This design was run with a modified .lib file in place of the original IHP SG13G2 PDK's. Gate delays, capacitances and power were changed (see the excerpt below), so these are not the results of the original IHP SG13G2. The PDK's .lef, .gds and wire RC files are unchanged.

==> src/rtl/id.sv <==
// id: RV32I instruction decoder; decodes combinationally and registers every
// output, so decoded fields appear one clock after inst/inst_addr.
module id (
    input  logic        clk,
    input  logic        rst,
    input  logic [31:0] inst,
    input  logic [31:0] inst_addr,
    output logic [4:0]  rs1_raddr_o,
    output logic [4:0]  rs2_raddr_o,
    output logic [4:0]  rd_waddr_o,
    output logic [11:0] csr_raddr_o,
    output logic [11:0] csr_waddr_o,
    output logic [31:0] inst_o,
    output logic [31:0] inst_addr_o,
    output logic [31:0] imm_o,
    output logic [1:0]  op1_sel_o,
    output logic [1:0]  op2_sel_o,
    output logic [3:0]  alu_sel_o,
    output logic [2:0]  br_sel_o,
    output logic [2:0]  wb_sel_o,
    output logic [1:0]  mem_rw_o,
    output logic [3:0]  byte_sel_o,
    output logic        un_sign_o
);
    localparam logic [6:0] opc_opimm = 7'b0010011, opc_op = 7'b0110011, opc_load = 7'b0000011,
                           opc_store = 7'b0100011, opc_branch = 7'b1100011, opc_lui = 7'b0110111,
                           opc_auipc = 7'b0010111, opc_jal = 7'b1101111, opc_jalr = 7'b1100111,
                           opc_system = 7'b1110011;
    logic [2:0]   w_f3;
    logic [31:0]  w_imm;
    logic [11:0]  w_csr;
    logic [4:0]   w_rd;
    logic [1:0]   w_op1, w_op2, w_mem;
    logic [3:0]   w_alu, w_bs;
    logic [2:0]   w_br, w_wb;
    logic         w_uns;
    logic [155:0] w_dec, r_dec;
    assign w_f3 = inst[14:12];
    // alt selects SUB for f3=0 and SRA for f3=5
    function automatic logic [3:0] alu_of(input logic [2:0] f3, input logic alt);
        case (f3)
            3'd0:    return alt ? 4'd1 : 4'd0;
            3'd1:    return 4'd2;
            3'd2:    return 4'd3;
            3'd3:    return 4'd4;
            3'd4:    return 4'd5;
            3'd5:    return alt ? 4'd7 : 4'd6;
            3'd6:    return 4'd8;
            default: return 4'd9;
        endcase
    endfunction
    always_comb begin
        w_imm = '0;
        w_csr = '0;
        w_op1 = '0;
        w_op2 = '0;
        w_alu = '0;
        w_br  = '0;
        w_wb  = '0;
        w_mem = '0;
        w_bs  = '0;
        w_uns = 1'b0;
        case (inst[6:0])
            opc_opimm: begin
                w_imm = {{20{inst[31]}}, inst[31:20]};
                w_op2 = 2'd1;
                w_alu = alu_of(w_f3, inst[30] && w_f3 == 3'd5);
                w_wb  = 3'd1;
                w_uns = w_f3 == 3'd3;
            end
            opc_op: begin
                w_alu = alu_of(w_f3, inst[30]);
                w_wb  = 3'd1;
                w_uns = w_f3 == 3'd3;
            end
            opc_load: if (w_f3 inside {3'd0, 3'd1, 3'd2, 3'd4, 3'd5}) begin
                w_imm = {{20{inst[31]}}, inst[31:20]};
                w_op2 = 2'd1;
                w_wb  = 3'd2;
                w_mem = 2'd1;
                w_bs  = w_f3[1] ? 4'hF : w_f3[0] ? 4'h3 : 4'h1;
                w_uns = w_f3[2];
            end
            opc_store: if (w_f3 < 3'd3) begin
                w_imm = {{20{inst[31]}}, inst[31:25], inst[11:7]};
                w_op2 = 2'd1;
                w_mem = 2'd2;
                w_bs  = w_f3[1] ? 4'hF : w_f3[0] ? 4'h3 : 4'h1;
            end
            opc_branch: if (w_f3 != 3'd2 && w_f3 != 3'd3) begin
                w_imm = {{20{inst[31]}}, inst[7], inst[30:25], inst[11:8], 1'b0};
                w_op1 = 2'd1;
                w_op2 = 2'd1;
                w_br  = w_f3[2] ? (w_f3[0] ? 3'd4 : 3'd3) : (w_f3[0] ? 3'd2 : 3'd1);
                w_uns = w_f3[1];
            end
            opc_lui, opc_auipc: begin
                w_imm = {inst[31:12], 12'b0};
                w_op1 = inst[5] ? 2'd2 : 2'd1;
                w_op2 = 2'd1;
                w_alu = inst[5] ? 4'hA : 4'h0;
                w_wb  = 3'd1;
            end
            opc_jal: begin
                w_imm = {{12{inst[31]}}, inst[19:12], inst[20], inst[30:21], 1'b0};
                w_op1 = 2'd1;
                w_op2 = 2'd1;
                w_br  = 3'd5;
                w_wb  = 3'd3;
            end
            opc_jalr: if (w_f3 == 3'd0) begin
                w_imm = {{20{inst[31]}}, inst[31:20]};
                w_op2 = 2'd1;
                w_br  = 3'd6;
                w_wb  = 3'd3;
            end
            // f3 of 0 (ECALL/EBREAK) and 4 (reserved) stay NOP
            opc_system: if (w_f3[1:0] != 2'd0) begin
                w_imm = w_f3[2] ? {27'b0, inst[19:15]} : 32'b0;
                w_csr = inst[31:20];
                w_op1 = w_f3[2] ? 2'd2 : 2'd0;
                w_op2 = 2'd3;
                w_alu = w_f3[1] ? 4'h8 : 4'h0;
                w_wb  = 3'd4;
            end
            default: ;
        endcase
        w_rd = (w_wb != 3'd0) ? inst[11:7] : 5'd0;
    end
    assign w_dec = {inst[19:15], inst[24:20], w_rd, w_csr, w_csr, inst, inst_addr, w_imm,
                    w_op1, w_op2, w_alu, w_br, w_wb, w_mem, w_bs, w_uns};
    always_ff @(posedge clk or posedge rst) begin
        if (rst) r_dec <= '0;
        else     r_dec <= w_dec;
    end
    assign {rs1_raddr_o, rs2_raddr_o, rd_waddr_o, csr_raddr_o, csr_waddr_o, inst_o, inst_addr_o,
            imm_o, op1_sel_o, op2_sel_o, alu_sel_o, br_sel_o, wb_sel_o, mem_rw_o, byte_sel_o,
            un_sign_o} = r_dec;
endmodule

==> config.mk <==
export PLATFORM = ihp-sg13g2
export DESIGN_NAME = id
export DESIGN_NICKNAME = d
export VERILOG_FILES = /design/src/rtl/id.sv
export SDC_FILE = /design/constraint.sdc
export NUM_CORES = 1
export LEC_CHECK = 0
export ABC_CLOCK_PERIOD_IN_PS = 7700
export BUFFER_PORTS_ARGS = -buffer_cell sg13g2_buf_2
export CAP_MARGIN = 20
export CORE_MARGIN = 17
export CORE_UTILIZATION = 45
export CTS_CLUSTER_DIAMETER = 150
export CTS_CLUSTER_SIZE = 7
export DETAILED_ROUTE_END_ITERATION = 7
export HOLD_SLACK_MARGIN = 0.03
export LIB_FILES = /design/modified/sg13g2_stdcell_typ_1p20V_25C.lib
export PLACE_DENSITY = 0.9
export SLEW_MARGIN = 20
export SYNTH_ARGS = -nofsm -noshare
export SYNTH_HDL_FRONTEND = slang
export SYNTH_SLANG_ARGS = --single-unit
==> constraint.sdc <==
create_clock -name clk -period 7.7 [get_ports clk]
set_clock_uncertainty 0.15 [all_clocks]
set_input_delay 0.77 -clock clk [delete_from_list [all_inputs] [get_ports clk]]
set_output_delay 0.77 -clock clk [all_outputs]
set_load 0.02 [all_outputs]
==> ihp-sg13g2_excerpts/config.mk <==
# From ihp-sg13g2/config.mk (excerpt)
# A value set with ?= is a default, which the design's own settings replace.
export DONT_USE_CELLS += \
sg13g2_lgcp_1 \
sg13g2_sighold \
sg13g2_slgcp_1 \
sg13g2_dfrbp_2
export CORE_MARGIN ?= 17.5
export PLACE_DENSITY ?= 0.65
export MIN_ROUTING_LAYER    ?= Metal2
export MAX_ROUTING_LAYER    ?= Metal5
==> ihp-sg13g2_excerpts/tech.lef <==
# From ihp-sg13g2/lef/sg13g2_tech.lef (excerpt)
LAYER Metal2
  TYPE ROUTING ;
  DIRECTION VERTICAL ;
  PITCH 0.48 ;
  WIDTH 0.20 ;
END Metal2
LAYER Metal3
  TYPE ROUTING ;
  DIRECTION HORIZONTAL ;
  PITCH 0.42 ;
  WIDTH 0.20 ;
END Metal3
LAYER Metal4
  TYPE ROUTING ;
  DIRECTION VERTICAL ;
  PITCH 0.48 ;
  WIDTH 0.20 ;
END Metal4
LAYER Metal5
  TYPE ROUTING ;
  DIRECTION HORIZONTAL ;
  PITCH 0.42 ;
  WIDTH 0.20 ;
END Metal5
# From ihp-sg13g2/lef/sg13g2_stdcell.lef (excerpt)
SITE CoreSite
  CLASS CORE ;
  SIZE 0.48 BY 3.78 ;
END CoreSite
==> ihp-sg13g2_excerpts/setRC.tcl <==
# From ihp-sg13g2/setRC.tcl (excerpt)
# Resistance in kohm and capacitance in pF, per um of wire. Final timing uses extracted values instead.
set_layer_rc -layer Metal2 -resistance 2.53519E-03 -capacitance 1.69121E-04
set_layer_rc -layer Metal3 -resistance 1.54329E-03 -capacitance 1.82832E-04
set_layer_rc -layer Metal4 -resistance 6.31424E-04 -capacitance 1.66454E-04
set_layer_rc -layer Metal5 -resistance 6.84051E-04 -capacitance 8.57431E-05
set_wire_rc -signal -resistance 2.07259E-03 -capacitance 1.73072E-04
set_wire_rc -clock -resistance 2.48603E-03 -capacitance 1.44812E-04
==> ihp-sg13g2_excerpts/modified/cells.lib <==
/* modified .lib (not the original values) */
/* Excerpt of the modified library that the flow read. It holds, for a selection of cell families,
   the type with the most total area after synthesis of the first run. Some cells of the worst setup
   path after synthesis of the first run are included. Delay tables are given for some arcs of that
   path, cut to the rows and columns near its slews and loads. Of an arc's conditions, only those
   that set its delay on the path are kept. The other tables are samples, cut to their first index
   points. Other cells, attributes and tables are omitted. */
/* /design/modified/sg13g2_stdcell_typ_1p20V_25C.lib (modified) */
library (sg13g2_stdcell_typ_1p20V_25C) {
  delay_model : table_lookup;
  capacitive_load_unit (1,pf);
  leakage_power_unit : "1pW";
  time_unit : "1ns";
  voltage_unit : "1V";
  nom_voltage : 1.2;
  power_lut_template (POWER_7x7ds1) {
    variable_1 : input_transition_time;
    variable_2 : total_output_net_capacitance;
  }
  lu_table_template (TIMING_DELAY_7x7ds1) {
    variable_1 : input_net_transition;
    variable_2 : total_output_net_capacitance;
  }
  power_lut_template (passive_POWER_7x1ds1) {
    variable_1 : input_transition_time;
  }
  cell (sg13g2_a21o_1) {
    area : 12.7008;
    cell_leakage_power : 229.529;
    pin (X) {
      direction : "output";
      function : "((A1*A2)+B1)";
      timing () {
        related_pin : "B1";
        timing_sense : positive_unate;
        timing_type : combinational;
        when : "(A1 * !A2)";
        cell_rise (TIMING_DELAY_7x7ds1) {
          index_1 ("0.0186, 0.0966");
          index_2 ("0.001, 0.0234");
          values ( \
            "0.0423151, 0.0953456", \
            "0.0695589, 0.123838" \
          );
        }
      }
      internal_power () {
        related_pin : "B1";
        rise_power (POWER_7x7ds1) {
          index_1 ("0.0186, 0.0966");
          index_2 ("0.001, 0.0234");
          values ( \
            "0.00436025, 0.00465057", \
            "0.00411187, 0.00435826" \
          );
        }
      }
    }
    pin (A1) {
      direction : "input";
      capacitance : 0.00255453;
    }
    pin (A2) {
      direction : "input";
      capacitance : 0.0026389;
    }
    pin (B1) {
      direction : "input";
      capacitance : 0.00247373;
    }
  }
  cell (sg13g2_and2_1) {
    area : 9.072;
    cell_leakage_power : 243.57;
    pin (X) {
      direction : "output";
      function : "(A*B)";
      timing () {
        related_pin : "A";
        timing_sense : positive_unate;
        timing_type : combinational;
        cell_rise (TIMING_DELAY_7x7ds1) {
          index_1 ("0.0186, 0.0966");
          index_2 ("0.001, 0.0234, 0.039");
          values ( \
            "0.051712, 0.105364, 0.139452", \
            "0.07682, 0.131231, 0.16526" \
          );
        }
      }
      internal_power () {
        related_pin : "B";
        rise_power (POWER_7x7ds1) {
          index_1 ("0.0186, 0.0966");
          index_2 ("0.001, 0.0234");
          values ( \
            "0.00421153, 0.00442844", \
            "0.00407866, 0.00427283" \
          );
        }
      }
    }
    pin (A) {
      direction : "input";
      capacitance : 0.00216118;
    }
    pin (B) {
      direction : "input";
      capacitance : 0.0021557;
    }
  }
  cell (sg13g2_buf_1) {
    area : 7.2576;
    cell_leakage_power : 185.333;
    pin (X) {
      direction : "output";
      function : "A";
    }
    pin (A) {
      direction : "input";
      capacitance : 0.0024671;
    }
  }
  cell (sg13g2_buf_8) {
    area : 23.5872;
    pin (X) {
      direction : "output";
      function : "A";
      timing () {
        related_pin : "A";
        timing_sense : positive_unate;
        timing_type : combinational;
        cell_rise (TIMING_DELAY_7x7ds1) {
          index_1 ("0.0186, 0.0966");
          index_2 ("0.001, 0.1872");
          values ( \
            "0.0703967, 0.162176", \
            "0.118035, 0.211296" \
          );
        }
        cell_fall (TIMING_DELAY_7x7ds1) {
          index_1 ("0.0186, 0.0966");
          index_2 ("0.001, 0.1872, 0.312");
          values ( \
            "0.0794314, 0.162016, 0.207021", \
            "0.126249, 0.210358, 0.255439" \
          );
        }
      }
    }
    pin (A) {
      direction : "input";
      capacitance : 0.0093367;
    }
  }
  cell (sg13g2_dfrbpq_1) {
    area : 48.9888;
    cell_leakage_power : 1194.61;
    pin (Q) {
      direction : "output";
      function : "IQ";
      timing () {
        related_pin : "CLK";
        timing_sense : non_unate;
        timing_type : rising_edge;
        cell_rise (TIMING_DELAY_7x7ds1) {
          index_1 ("0.0186, 0.0966");
          index_2 ("0.001, 0.0234, 0.039");
          values ( \
            "0.167254, 0.237065, 0.283413", \
            "0.207455, 0.277881, 0.324353" \
          );
        }
      }
    }
    pin (CLK) {
      direction : "input";
      capacitance : 0.00357289;
      internal_power () {
        rise_power (passive_POWER_7x1ds1) {
          index_1 ("0.0186, 0.0966, 0.174");
          values ( \
            "0.00695948, 0.00671611, 0.00673275" \
          );
        }
      }
    }
    pin (D) {
      direction : "input";
      capacitance : 0.00183131;
    }
    pin (RESET_B) {
      direction : "input";
      capacitance : 0.00656179;
    }
    ff (IQ,IQN) {
      clear : "RESET_B'";
      clocked_on : "CLK";
      next_state : "D";
    }
  }
  cell (sg13g2_inv_1) {
    area : 5.4432;
    cell_leakage_power : 77.4939;
    pin (Y) {
      direction : "output";
      function : "!(A)";
      timing () {
        related_pin : "A";
        timing_sense : negative_unate;
        timing_type : combinational;
        cell_rise (TIMING_DELAY_7x7ds1) {
          index_1 ("0.0186, 0.0966");
          index_2 ("0.001, 0.0234");
          values ( \
            "0.0170687, 0.0704644", \
            "0.0330617, 0.105725" \
          );
        }
      }
    }
    pin (A) {
      direction : "input";
      capacitance : 0.00349829;
    }
  }
  cell (sg13g2_nand2_1) {
    area : 7.2576;
    cell_leakage_power : 109.682;
    pin (Y) {
      direction : "output";
      function : "!(A*B)";
      timing () {
        related_pin : "A";
        timing_sense : negative_unate;
        timing_type : combinational;
        cell_rise (TIMING_DELAY_7x7ds1) {
          index_1 ("0.0186, 0.0966");
          index_2 ("0.001, 0.0234");
          values ( \
            "0.0288519, 0.110313", \
            "0.0555061, 0.164482" \
          );
        }
      }
    }
    pin (A) {
      direction : "input";
      capacitance : 0.00271277;
    }
    pin (B) {
      direction : "input";
      capacitance : 0.00279943;
    }
  }
  cell (sg13g2_nor2_2) {
    area : 10.8864;
    pin (Y) {
      direction : "output";
      function : "!(A+B)";
      timing () {
        related_pin : "B";
        timing_sense : negative_unate;
        timing_type : combinational;
        cell_fall (TIMING_DELAY_7x7ds1) {
          index_1 ("0.0966, 0.174, 0.3294");
          index_2 ("0.001, 0.0234, 0.039");
          values ( \
            "0.03477, 0.0783448, 0.098496", \
            "0.0437236, 0.101578, 0.127354", \
            "0.0545202, 0.135319, 0.16969" \
          );
        }
      }
    }
    pin (A) {
      direction : "input";
      capacitance : 0.00661578;
    }
    pin (B) {
      direction : "input";
      capacitance : 0.00638892;
    }
  }
  cell (sg13g2_nor2b_1) {
    area : 9.072;
    cell_leakage_power : 312.619;
    pin (Y) {
      direction : "output";
      function : "!(A+!B_N)";
    }
    pin (A) {
      direction : "input";
      capacitance : 0.00333277;
    }
    pin (B_N) {
      direction : "input";
      capacitance : 0.00258316;
    }
  }
  cell (sg13g2_o21ai_1) {
    area : 9.072;
    cell_leakage_power : 231.751;
    pin (Y) {
      direction : "output";
      function : "!((A1+A2)*B1)";
      timing () {
        related_pin : "A1";
        timing_sense : negative_unate;
        timing_type : combinational;
        cell_rise (TIMING_DELAY_7x7ds1) {
          index_1 ("0.0186, 0.0966, 0.174");
          index_2 ("0.001, 0.0234, 0.039");
          values ( \
            "0.0755309, 0.252699, 0.374012", \
            "0.107744, 0.289316, 0.410949", \
            "0.128689, 0.320654, 0.442733" \
          );
        }
      }
    }
    pin (A1) {
      direction : "input";
      capacitance : 0.0028321;
    }
    pin (A2) {
      direction : "input";
      capacitance : 0.0028061;
    }
    pin (B1) {
      direction : "input";
      capacitance : 0.00269609;
    }
  }
  cell (sg13g2_or2_1) {
    area : 9.072;
    cell_leakage_power : 255.067;
    pin (X) {
      direction : "output";
      function : "(A+B)";
    }
    pin (A) {
      direction : "input";
      capacitance : 0.00298719;
    }
    pin (B) {
      direction : "input";
      capacitance : 0.00277952;
    }
  }
  cell (sg13g2_or2_2) {
    area : 10.8864;
    pin (X) {
      direction : "output";
      function : "(A+B)";
      timing () {
        related_pin : "B";
        timing_sense : positive_unate;
        timing_type : combinational;
        cell_fall (TIMING_DELAY_7x7ds1) {
          index_1 ("0.0186, 0.0966");
          index_2 ("0.001, 0.0468");
          values ( \
            "0.155349, 0.262185", \
            "0.20204, 0.30921" \
          );
        }
      }
    }
    pin (A) {
      direction : "input";
      capacitance : 0.00297187;
    }
    pin (B) {
      direction : "input";
      capacitance : 0.00276319;
    }
  }
}
Results with the modified .lib:
* Word level (Yosys, flattened, before mapping)
Index checks and enable logic that the tools add are counted.
** Word-level totals
- Register bits :: 156
- Output and inout port bits :: 156
- Bits of input ports :: 66
- Logic and storage cells :: 80
** Cells by class
- Multiplexer cells :: 50
- Reductions and logical operators :: 10
- $lt $le $gt $ge :: 1
- Equal/unequal tests :: 18
** Operators with widths (count)
- one-hot mux 32 bit (8 select lines) :: 1
- 2-to-1 mux 32 bit :: 4
- one-hot mux 4 bit (7 select lines) :: 2
- == test 7 bit (second input constant) :: 4
- 2-to-1 mux 12 bit :: 2
- 2-to-1 mux 4 bit :: 6
- == test 7 x 6 -> 1 bit (second input constant) :: 3
- 2-to-1 mux 2 bit :: 9
- one-hot mux 4 bit (4 select lines) :: 1
- 2-to-1 mux 3 bit :: 5
- 2-to-1 mux 5 bit :: 3
- one-hot mux 3 bit (5 select lines) :: 1
- == test 7 x 5 -> 1 bit (second input constant) :: 2
- one-hot mux 2 bit (6 select lines) :: 1
- 2-to-1 mux 1 bit :: 10
- == test 3 bit (second input constant) :: 3
- one-hot mux 3 bit (3 select lines) :: 1
- one-hot mux 2 bit (4 select lines) :: 1
- one-hot mux 4 bit (2 select lines) :: 1
- OR reduction 4 bit :: 2
- == test 7 x 2 -> 1 bit (second input constant) :: 1
- == test 3 x 2 -> 1 bit (second input constant) :: 2
- inequality test 3 x 2 -> 1 bit (second input constant) :: 2
- nonzero test 5 bit :: 1
- 9 further kinds :: 11

* Depth between registers and ports, before layout
Gate-level depths: netlist of the first run.
- Depth in word-level cells :: 6
- Gate-level depth with buffers :: 7

* Least setup slack after synthesis of the first run
OpenSTA, ideal clock, no wires.
- Kind :: input to register
- From :: in inst[3]
- To :: reg r_dec[41]
- Path slack :: 5838 ps
- Data required time :: 7426 ps
- Buffers on the path :: 2
- Setup time :: 124 ps
- Stages :: 7
- Arrival :: 1589 ps
- Cell sequence :: buf_8 -> or2_2 -> nor4_2 -> nor2_2 -> a21oi_2 -> buf_8 -> a21o_1
** On the way
- Cells in the longest elaborated chain, start to end :: 3
- Elaborated cells on any way between the ends :: 11
- Classes of those cells :: eq/ne: 9; mux: 1; reduce/logical: 1
** Ends and longest elaborated chain
- start: declaration :: RTL line 6 : input logic [31:0] inst,
- == test 7 x 6 -> 1 bit / == test 7 x 5 -> 1 bit (equally long branches) :: RTL line 63 : case (inst[6:0])
- OR reduction 2 bit
- one-hot mux 32 bit (8 select lines) * :: RTL line 63
- via w_imm[20] :: RTL line 30 : logic [31:0] w_imm;
- end signal: assignment :: RTL line 134 : else r_dec <= w_dec;
- end: declaration :: RTL line 37 : logic [155:0] w_dec, r_dec;
The timed path passes the listed nets; every way through them passes the cells marked *.

* Cells and area after synthesis of the first run, for the excerpt's cell types
** Instances and area
- dfrbpq_1 :: count 132, area 6466.5 um2
- a21o_1 :: count 21, area 266.7 um2
- and2_1 :: count 23, area 208.7 um2
- buf_1 :: count 27, area 196.0 um2
- o21ai_1 :: count 14, area 127.0 um2
- buf_8 :: count 4, area 94.3 um2
- nor2b_1 :: count 9, area 81.6 um2
- nand2_1 :: count 10, area 72.6 um2
- inv_1 :: count 13, area 70.8 um2
- or2_1 :: count 3, area 27.2 um2
- or2_2 :: count 2, area 21.8 um2
- nor2_2 :: count 1, area 10.9 um2
- other types (17) :: count 67, area 705.4 um2
- total :: count 326, area 8349.5 um2

* Worst setup path after synthesis of the first run, arc by arc
OpenSTA, ideal clock, no wires.
** Launch
- Kind :: input to register
- Input arrival :: 0.7700 ns
** Arcs
- buf_8 :: pins A -> X, edges fall -> fall, input slew 0.0000 ns, load 0.0302 pF, arc delay 0.0812 ns, arrival at the output 0.8512 ns
- or2_2 :: pins B -> X, edges fall -> fall, input slew 0.0331 ns, load 0.0264 pF, arc delay 0.2234 ns, arrival at the output 1.0746 ns
- nor4_2 :: pins B -> Y, edges fall -> rise, input slew 0.0924 ns, load 0.0147 pF, arc delay 0.1916 ns, arrival at the output 1.2662 ns
- nor2_2 :: pins B -> Y, edges rise -> fall, input slew 0.1666 ns, load 0.0165 pF, arc delay 0.0820 ns, arrival at the output 1.3482 ns
- a21oi_2 :: pins A2 -> Y, edges fall -> rise, input slew 0.0665 ns, load 0.0120 pF, arc delay 0.0810 ns, arrival at the output 1.4291 ns
- buf_8 :: pins A -> X, edges rise -> rise, input slew 0.0629 ns, load 0.0253 pF, arc delay 0.1095 ns, arrival at the output 1.5386 ns
- a21o_1 :: pins B1 -> X, edges rise -> rise, input slew 0.0354 ns, load 0.0018 pF, arc delay 0.0501 ns, arrival at the output 1.5888 ns
** At the end point
- Arrival :: 1.5888 ns
- Data required time :: 7.4263 ns
- Path slack :: 5.8376 ns

Results with the modified .lib:
==> metrics.cfg, run 1 <==
[placed_design]
place_area_mm2 = 0.0102
place_inst = 544
post-place-ws_ps = 4720
io_buffer_count = 221
dpl.hpwl_um = 15400
gp_congestion = 0.570

[synthesis]
synth-seq-area-share = 0.774
ys_types = 29
syn_area_per_cell_um2 = 25.6
syn-num-nets = 392
synth.ff_latch_count = 132
ys_warn_count = 1
synthCells = 326
synth_area_mm2 = 0.00835

[setup_path]
crit_slowest_cell = buf_1
endpoint_kind = async pin
arrival_ps = 2630
start_kind = input pin
worstPathRequired_ps = 7910
path_max_fanout = 8
crit_chain = buf_2, inv_1, buf_1, buf_1, buf_1, buf_1, buf_1
cpMostUsedCell = buf_1
crit_start = rst
slowest_delay_ps = 370
crit_type = input pin to async pin

[sta]
drv_fanout = 1
rsz0062_at_grt = false
period_minus_slack_ps = 2410
tightest_slew_ps = 527
setup_tns_ps = 0
layout_setup_ws_ps = 5290
relSlewSlack = 0.790
finalHoldViolCount = 0
period_share = 0.313
slew_violations = 0
setup_viol = 0
fmax_ghz = 0.415

[floorplanning]
top_level_ports = 222
die_w_um = 170
num_rows = 35
dieArea_mm2 = 0.0290
num_tap_cells = 0
initial_core_util = 0.465
die_h_um = 170
core_mm2 = 0.0180

[global_routing]
grt_pass1_vias = 3480
grt_first_pass_wirelength_um = 28800
antenna_found_initial = 0
grt_max_degree = 17
grt-ovfl-total = 0
groute.usage.overall = 0.0905

[route]
viasPerCell = 5.63
drtPass1Iterations = 4
drt_wl_total_um = 20000
via_count = 3361
ant_nets = 0
drtIter0Drc = 225
drcViolationCount = 0
avgRoutedWirePerCell_um = 33.5

[outcome]
violations = max-fanout violations
status = finished with violations

[cells_and_area]
fin_area_mm2 = 0.0111
final_layout_size_suffix_gt1_frac = 0.469
fin_cells = 597
final_cell_mix = 221 x buf_2, 132 x dfrbpq_1, 33 x buf_4
largest_register_ffs = 132
nNetsFinal = 661
area_growth_pct = 33.3
layout_commonest_cell = buf_2
insertedDiodeCount = 0
top_regs = r_dec: 132 flops
regMostFlops = r_dec

[clocking]
h-tree-depth = 5
cts_root_buf = buf_4
cts_tree = done
clock_path_buffers = 3
cts-resized-gates = 0
cts-buffers-inserted = 49
cts.sinks = 132
cts_setup_buffers = 0
cts_hold_buf = 0
path_clk_slew_ps = 60

[hold_path]
worstHoldEndpoint = r_dec[65]$_DFF_PP0_
hold_start = inst_addr[12]
hp-class = input pin to flip-flop
whs_path_depth = 1

[job]
maxCapViolCount = 0

[power]
p_total_w = 0.00113
p_leak_nw = 1190
irDropWorstVdd_mv = 0.617
power-per-cell-area_mw_per_mm2 = 101

==> final cells by class <==
type                    instances  area (um2)
fillers                       854        6840
inverters                      14        78.0
flip-flops and latches        132        6470
clock buffers                  49         856
repair buffers                253        2240
clock inverters                 4        21.8
multi-input cells             145        1470
==> worst max-delay path, delay by kind of cell <==
kind                   cells  cell delay (ps)
buffers and inverters      7             1850
==> through the flow <==
step	utilization	hold slack [ps]
final	0.619	139
after CTS	0.619	112
after detailed placement	0.570	730
after global routing	0.619	69.2
after global placement	0.570	730
after floorplan	-	654
==> where the power goes <==
group / total (W) / internal [W] / switching, W
clock: 0.000466 / 0.000240 / 0.000225
combinational: 0.0000684 / 0.0000206 / 0.0000477
sequential: 0.000592 / 0.000588 / 0.00000423
total: 0.00113 / 0.000849 / 0.000277
==> cell families (layout without fill, tap and decap cells) <==
kind of cell	Yosys count	in the layout	synth area share
flops	132	132	0.774
compound gates	60	60	0.0797
simple gates	85	85	0.0960
buf+inv	49	320	0.0498
==> layer usage <==
| metal | share of wire | routed length [um] | global-route usage | vias to the layer above |
|---|---|---|---|---|
| Metal1 | - | - | - | 1718 |
| Metal4 | 0.023 | 457 | 0.000784 | 0 |
| Metal3 | 0.43 | 8610 | 0.132 | 87 |
| Metal5 | 0 | 0 | 0 | - |
| Metal2 | 0.55 | 10900 | 0.242 | 1556 |
==> cell usage after synthesis (all sizes together) <==
library cell  instances  area share
dfrbpq              132        0.77
buf                  35       0.040
and2                 23       0.025
a21o                 21       0.032
inv                  14      0.0093
o21ai                14       0.015
a21oi                13       0.016
nor2                 11       0.010
a22oi                10       0.013
nand2                10      0.0087
nor2b                 9      0.0098
nor3                  7      0.0076
nand2b                5      0.0054
nand3                 5      0.0054
or2                   5      0.0059
nor4                  4      0.0091
a221oi                2      0.0035
nand3b                2      0.0030
or3                   2      0.0030
nand4                 1      0.0013
or4                   1      0.0017
==> how the worst max path moves through the flow <==
| stage | endpoint | slack [ps] | cells after the start |
|---|---|---|---|
| floorplan | r_dec[0]$_DFF_PP0_ | 4120 | 1 |
| global placement | r_dec[92]$_DFF_PP0_ | 4850 | 7 |
| detailed placement | r_dec[151]$_DFF_PP0_ | 4720 | 7 |
| CTS | r_dec[92]$_DFF_PP0_ | 5290 | 7 |
| global route | r_dec[92]$_DFF_PP0_ | 5160 | 7 |
| finish | r_dec[142]$_DFF_PP0_ | 5290 | 7 |
(Power assumes the default switching activity.)
==> run 2: changes to the inputs <==
--- a/config.mk
+++ b/config.mk
@@ -5,11 +5,11 @@
 export SDC_FILE = /design/constraint.sdc
 export NUM_CORES = 1
 export LEC_CHECK = 0
-export ABC_CLOCK_PERIOD_IN_PS = 7700
+export ABC_CLOCK_PERIOD_IN_PS = 2200
 export BUFFER_PORTS_ARGS = -buffer_cell sg13g2_buf_2
 export CAP_MARGIN = 20
 export CORE_MARGIN = 17
-export CORE_UTILIZATION = 45
+export CORE_UTILIZATION = 43
 export CTS_CLUSTER_DIAMETER = 150
 export CTS_CLUSTER_SIZE = 7
 export DETAILED_ROUTE_END_ITERATION = 7
==> constraint.sdc (replaced) <==
create_clock -name clk -period 2.2 [get_ports clk]
set_clock_uncertainty 0.15 [all_clocks]
set_input_delay 0.22 -clock clk [delete_from_list [all_inputs] [get_ports clk]]
set_output_delay 0.22 -clock clk [all_outputs]
set_load 0.02 [all_outputs]
Results with the modified .lib:
==> metrics.cfg, run 2 (same netlist as run 1, synthesis figures left out) <==
[outcome]
status = finished with violations
violations = max-fanout violations

[sta]
slew_violations = 0  ; unchanged
rsz0062_at_grt = false
fmax_ghz = 0.528
period_share = 0.861
drv_fanout = 1  ; unchanged
relSlewSlack = 0.863  ; +0.0729
period_minus_slack_ps = 1890
finalHoldViolCount = 0  ; unchanged
setup_viol = 0  ; unchanged
tightest_slew_ps = 344  ; -183 ps
setup_tns_ps = 0  ; unchanged

[global_routing]
grt_max_degree = 17  ; unchanged
grt-ovfl-total = 0  ; unchanged
grt_first_pass_wirelength_um = 33500  ; +17%
grt_pass1_vias = 3927  ; +13%
antenna_found_initial = 0  ; unchanged
groute.usage.overall = 0.103  ; +0.0122

[placed_design]
io_buffer_count = 221  ; unchanged
gp_congestion = 0.611  ; +7.2%
dpl.hpwl_um = 16000  ; +3.8%

[power]
p_leak_nw = 1160  ; -3.1%
power-per-cell-area_mw_per_mm2 = 390  ; +290%
irDropWorstVdd_mv = 4.88  ; +690%
p_total_w = 0.00505  ; +350%

[floorplanning]
top_level_ports = 222  ; unchanged
die_w_um = 173  ; +1.8%
die_h_um = 173  ; +1.8%
initial_core_util = 0.442  ; -0.0223
num_tap_cells = 0  ; unchanged
core_mm2 = 0.0189  ; +5.0%
dieArea_mm2 = 0.0301  ; +3.7%
num_rows = 36  ; +2.9%

[cells_and_area]
top_regs = r_dec: 132 flops
insertedDiodeCount = 0  ; unchanged
nNetsFinal = 738  ; +12%
final_cell_mix = 222 x buf_2, 132 x dfrbpq_1, 67 x dlygate4sd3_1
multiInputGateArea_mm2 = 0.00147  ; unchanged
regMostFlops = r_dec
largest_register_ffs = 132  ; unchanged
seq_area_mm2 = 0.00647  ; unchanged
fill_cells = 757  ; -11%
final_layout_size_suffix_gt1_frac = 0.420  ; -0.0491
layout_commonest_cell = buf_2
area_growth_pct = 55.1

[route]
via_count = 3860  ; +15%
viasPerCell = 5.73  ; +1.7%
drcViolationCount = 0  ; unchanged
drtPass1Iterations = 4  ; unchanged
avgRoutedWirePerCell_um = 34.7  ; +3.4%
drtIter0Drc = 201  ; -11%
ant_nets = 0  ; unchanged
drt_wl_total_um = 23400  ; +17%

[clocking]
clock_path_buffers = 3  ; unchanged
path_clk_slew_ps = 30  ; -30 ps
cts_tree = done
cts_root_buf = buf_8
h-tree-depth = 5  ; unchanged
cts.sinks = 132  ; unchanged
cts-buffers-inserted = 49  ; unchanged

[setup_path]
endpoint_kind = flip-flop
start_kind = input pin
path_max_fanout = 7  ; -1
crit_type = input pin to flip-flop
arrival_ps = 2100  ; -530 ps
worstPathRequired_ps = 2410  ; -5500 ps

[job]
maxCapViolCount = 0  ; unchanged

[hold_path]
whs_path_depth = 2  ; +1
hp-class = input pin to flip-flop

run 2: changes by cell type in the layout (fill, tap and decap cells not counted), sizes merged:
cell,delta
buf,+10
dlygate4sd3,+67
run 2: critical path, stage by stage:
cell and delay [ps]:
dlygate4sd3_1 450, buf_2 120, buf_1 180, or3_1 280, nor4_2 320, nor2_2 140
a21oi_2 110, buf_1 200, a21o_1 90
run 2: report_power, final:
| group | internal (W) | switching [W] |
|---|---|---|
| Clock | 0.00167 | 0.000984 |
| Combinational | 0.000122 | 0.000190 |
| Sequential | 0.00207 | 0.0000167 |
run 2: final timing paths:
check                             start                   to  slack (ps)
worst max-delay path            inst[2]  r_dec[46]$_DFF_PP0_         310
min in group asynchronous           rst  r_dec[57]$_DFF_PP0_         550
max in group asynchronous           rst  r_dec[85]$_DFF_PP0_         760
worst min-delay path       inst_addr[3]  r_dec[56]$_DFF_PP0_         160
run 2: per-stage QoR:
step / setup WS (ps) / area [um2] / cells / hold slack [ps] / util
floorplan: 362 / 8350 / 326 / 104 / -
global placement: 384 / 10300 / 550 / 180 / 0.545
detailed placement: 200 / 10300 / 550 / 180 / 0.545
CTS: 97.4 / 12900 / 670 / 137 / 0.684
global route: 187 / 13000 / 674 / 126 / 0.686
finish: 306 / 13000 / 674 / 160 / 0.686
run 2: repair_timing:
action                     CTS  global route
hold buffers                67             0
setup endpoints to repair    0             5
hold endpoints to repair   129             0
gates resized for setup      0             0
setup buffers                0             4
run 2: cell type report:
cell class | instances | area share
multi-input combinational | 145 | 0.113
sequential | 132 | 0.499
clock inverter | 4 | 0.00168
timing repair buffer | 330 | 0.263
clock buffer | 49 | 0.116
inverter | 14 | 0.00616
run 2: routing by layer:
metal   GRT usage  up-vias  wire [um]
Metal2      0.274     1836      12800
Metal4    0.00464        0        941
Metal3      0.148      145       9600
Metal1          -     1879          -
Metal5          0        -          0
==> run 3: changes to the inputs <==
--- a/config.mk
+++ b/config.mk
@@ -9,13 +9,13 @@
 export BUFFER_PORTS_ARGS = -buffer_cell sg13g2_buf_2
 export CAP_MARGIN = 20
 export CORE_MARGIN = 17
-export CORE_UTILIZATION = 43
+export CORE_UTILIZATION = 30
 export CTS_CLUSTER_DIAMETER = 150
 export CTS_CLUSTER_SIZE = 7
 export DETAILED_ROUTE_END_ITERATION = 7
 export HOLD_SLACK_MARGIN = 0.03
 export LIB_FILES = /design/modified/sg13g2_stdcell_typ_1p20V_25C.lib
-export PLACE_DENSITY = 0.9
+export PLACE_DENSITY = 0.69
 export SLEW_MARGIN = 20
 export SYNTH_ARGS = -nofsm -noshare
 export SYNTH_HDL_FRONTEND = slang
Results with the modified .lib:
==> metrics.cfg, run 3 (same netlist as run 1, synthesis figures left out) <==
[outcome]
status = finished with violations
violations = max-fanout violations

[sta]
rsz0062_at_grt = false
whs_ps = 162  ; +2.31 ps
setup_tns_ps = 0  ; unchanged
tightest_slew_ps = 559  ; +215 ps
slew_violations = 0  ; unchanged
relSlewSlack = 0.777  ; -0.0857
setup_viol = 0  ; unchanged
period_minus_slack_ps = 2040  ; +149 ps
period_share = 0.929  ; +0.0677
fmax_ghz = 0.489  ; -7.3%
finalHoldViolCount = 0  ; unchanged
drv_fanout = 1  ; unchanged

[placed_design]
place_area_mm2 = 0.0103  ; +0.25%
io_buffer_count = 221  ; unchanged
gp_congestion = 0.523  ; -14%
dpl.hpwl_um = 16600  ; +3.6%

[route]
drcViolationCount = 0  ; unchanged
drtPass1Iterations = 4  ; unchanged
viasPerCell = 5.57  ; -2.8%
drtIter0Drc = 136  ; -32%
ant_nets = 0  ; unchanged
avgRoutedWirePerCell_um = 34.7  ; about the same
drt_wl_total_um = 23300  ; -0.37%
via_count = 3742  ; -3.1%

[clocking]
cts_root_buf = buf_8
cts-buffers-inserted = 49  ; unchanged
cts_setup_buffers = 0  ; unchanged
path_clk_slew_ps = 30  ; about the same
clock_path_buffers = 3  ; unchanged
cts-resized-gates = 0  ; unchanged
cts.sinks = 132  ; unchanged
h-tree-depth = 5  ; unchanged
cts_tree = done

[floorplanning]
num_tap_cells = 0  ; unchanged
dieArea_mm2 = 0.0403  ; +34%
die_h_um = 201  ; +16%
top_level_ports = 222  ; unchanged
die_w_um = 201  ; +16%
num_rows = 43  ; +19%
core_mm2 = 0.0270  ; +43%
initial_core_util = 0.309  ; -0.133

[setup_path]
crit_chain = dlygate4sd3_1, buf_2, nand4_1, nor2_1, a22oi_1, a21oi_2, buf_1, a21o_1
start_kind = input pin
endpoint = r_dec[47]$_DFF_PP0_
arrival_ps = 2260  ; +160 ps
crit_type = input pin to flip-flop
endpoint_kind = flip-flop
path_max_fanout = 8  ; +1
slowest_delay_ps = 500  ; +50 ps
crit_slowest_cell = nand4_1
crit_start = inst[0]
worstPathRequired_ps = 2420  ; about the same

[cells_and_area]
final_layout_size_suffix_gt1_frac = 0.423  ; +0.00274
top_regs = r_dec: 132 flops
layout_commonest_cell = buf_2
fin_area_mm2 = 0.0129  ; -0.21%
largest_register_ffs = 132  ; unchanged
insertedDiodeCount = 0  ; unchanged
nNetsFinal = 736  ; -0.27%
area_growth_pct = 54.8
regMostFlops = r_dec
final_cell_mix = 224 x buf_2, 132 x dfrbpq_1, 66 x dlygate4sd3_1
final_util = 0.479  ; -0.207
fill_cells = 1457  ; +92%

[power]
irDropWorstVdd_mv = 4.78  ; -2.2%
combPwrFrac = 0.062  ; about the same
p_clk_frac = 0.526  ; about the same
p_seq_frac = 0.413  ; about the same
p_leak_nw = 2380  ; +110%
p_int_w = 0.00386  ; about the same
p_sw_w = 0.00118  ; -0.72%
swShare = 0.234  ; -0.00140
p_total_w = 0.00504  ; -0.13%
power-per-cell-area_mw_per_mm2 = 390  ; about the same

[job]
maxCapViolCount = 0  ; unchanged

[global_routing]
grt-ovfl-total = 0  ; unchanged
groute.usage.overall = 0.0748  ; -0.0279
grt_max_degree = 17  ; unchanged
grt_pass1_vias = 3973  ; +1.2%
antenna_found_initial = 0  ; unchanged
grt_first_pass_wirelength_um = 32700  ; -2.3%

[hold_path]
hp-class = input pin to flip-flop

## run 3: what timing repair did
action                                  in CTS  in global routing
hold buffers                                66                  0
endpoints found under the hold margin      129                  0
endpoints found under the setup margin       0                  0
## run 3: area by class of cell
class                   count  area, um2  share of cell area
flip-flops and latches    132       6470               0.500
inverters                  14       79.8             0.00618
repair buffers            328       3390               0.262
clock buffers              49       1500               0.116
multi-input cells         145       1470               0.114
clock inverters             4       21.8             0.00168
## run 3: how the worst min path moves through the flow
| stage | slack [ps] | start | endpoint | depth (start not counted) |
|---|---|---|---|---|
| after global placement | 180 | inst_addr[9] | r_dec[62]$_DFF_PP0_ | 1 |
| after floorplan | 100 | inst[19] | r_dec[104]$_DFF_PP0_ | 0 |
| after global routing | 130 | inst_addr[26] | r_dec[79]$_DFF_PP0_ | 2 |
| after detailed placement | 180 | inst_addr[5] | r_dec[58]$_DFF_PP0_ | 1 |
| final | 160 | inst_addr[19] | r_dec[72]$_DFF_PP0_ | 2 |
| after CTS | 120 | inst_addr[5] | r_dec[58]$_DFF_PP0_ | 2 |
## run 3: critical path: cells and delay by family
family                 cells  cell delay [ps]
AND/OR/NAND/NOR            2              820
buffers and inverters      3              780
AO/OA/AOI/OAI              3              440
## run 3: through the flow
stage                     setup WS, ps  instances
after CTS                          223        672
after global routing              31.2        672
after global placement             304        553
after floorplan                    362        326
final                              157        672
after detailed placement           183        553
## run 3: metal layers
layer	routed length, um	share of wire	track usage	up-vias
Metal1	-	-	-	1869
Metal2	12800	0.55	0.190	1813
Metal5	0	0	0	-
Metal3	10200	0.44	0.116	60
Metal4	315	0.014	0.000996	0
## run 3: power by group through the flow
stage	Clock [W]	Sequential [W]	Combinational, W
3_5_place_dp	0	0.00210	0.000248
5_1_grt	0.00279	0.00208	0.000334
2_1_floorplan	0	0.00214	0.0000737
6_report	0.00265	0.00208	0.000311
4_1_cts	0.00267	0.00208	0.000308
3_3_place_gp	0	0.00210	0.000243
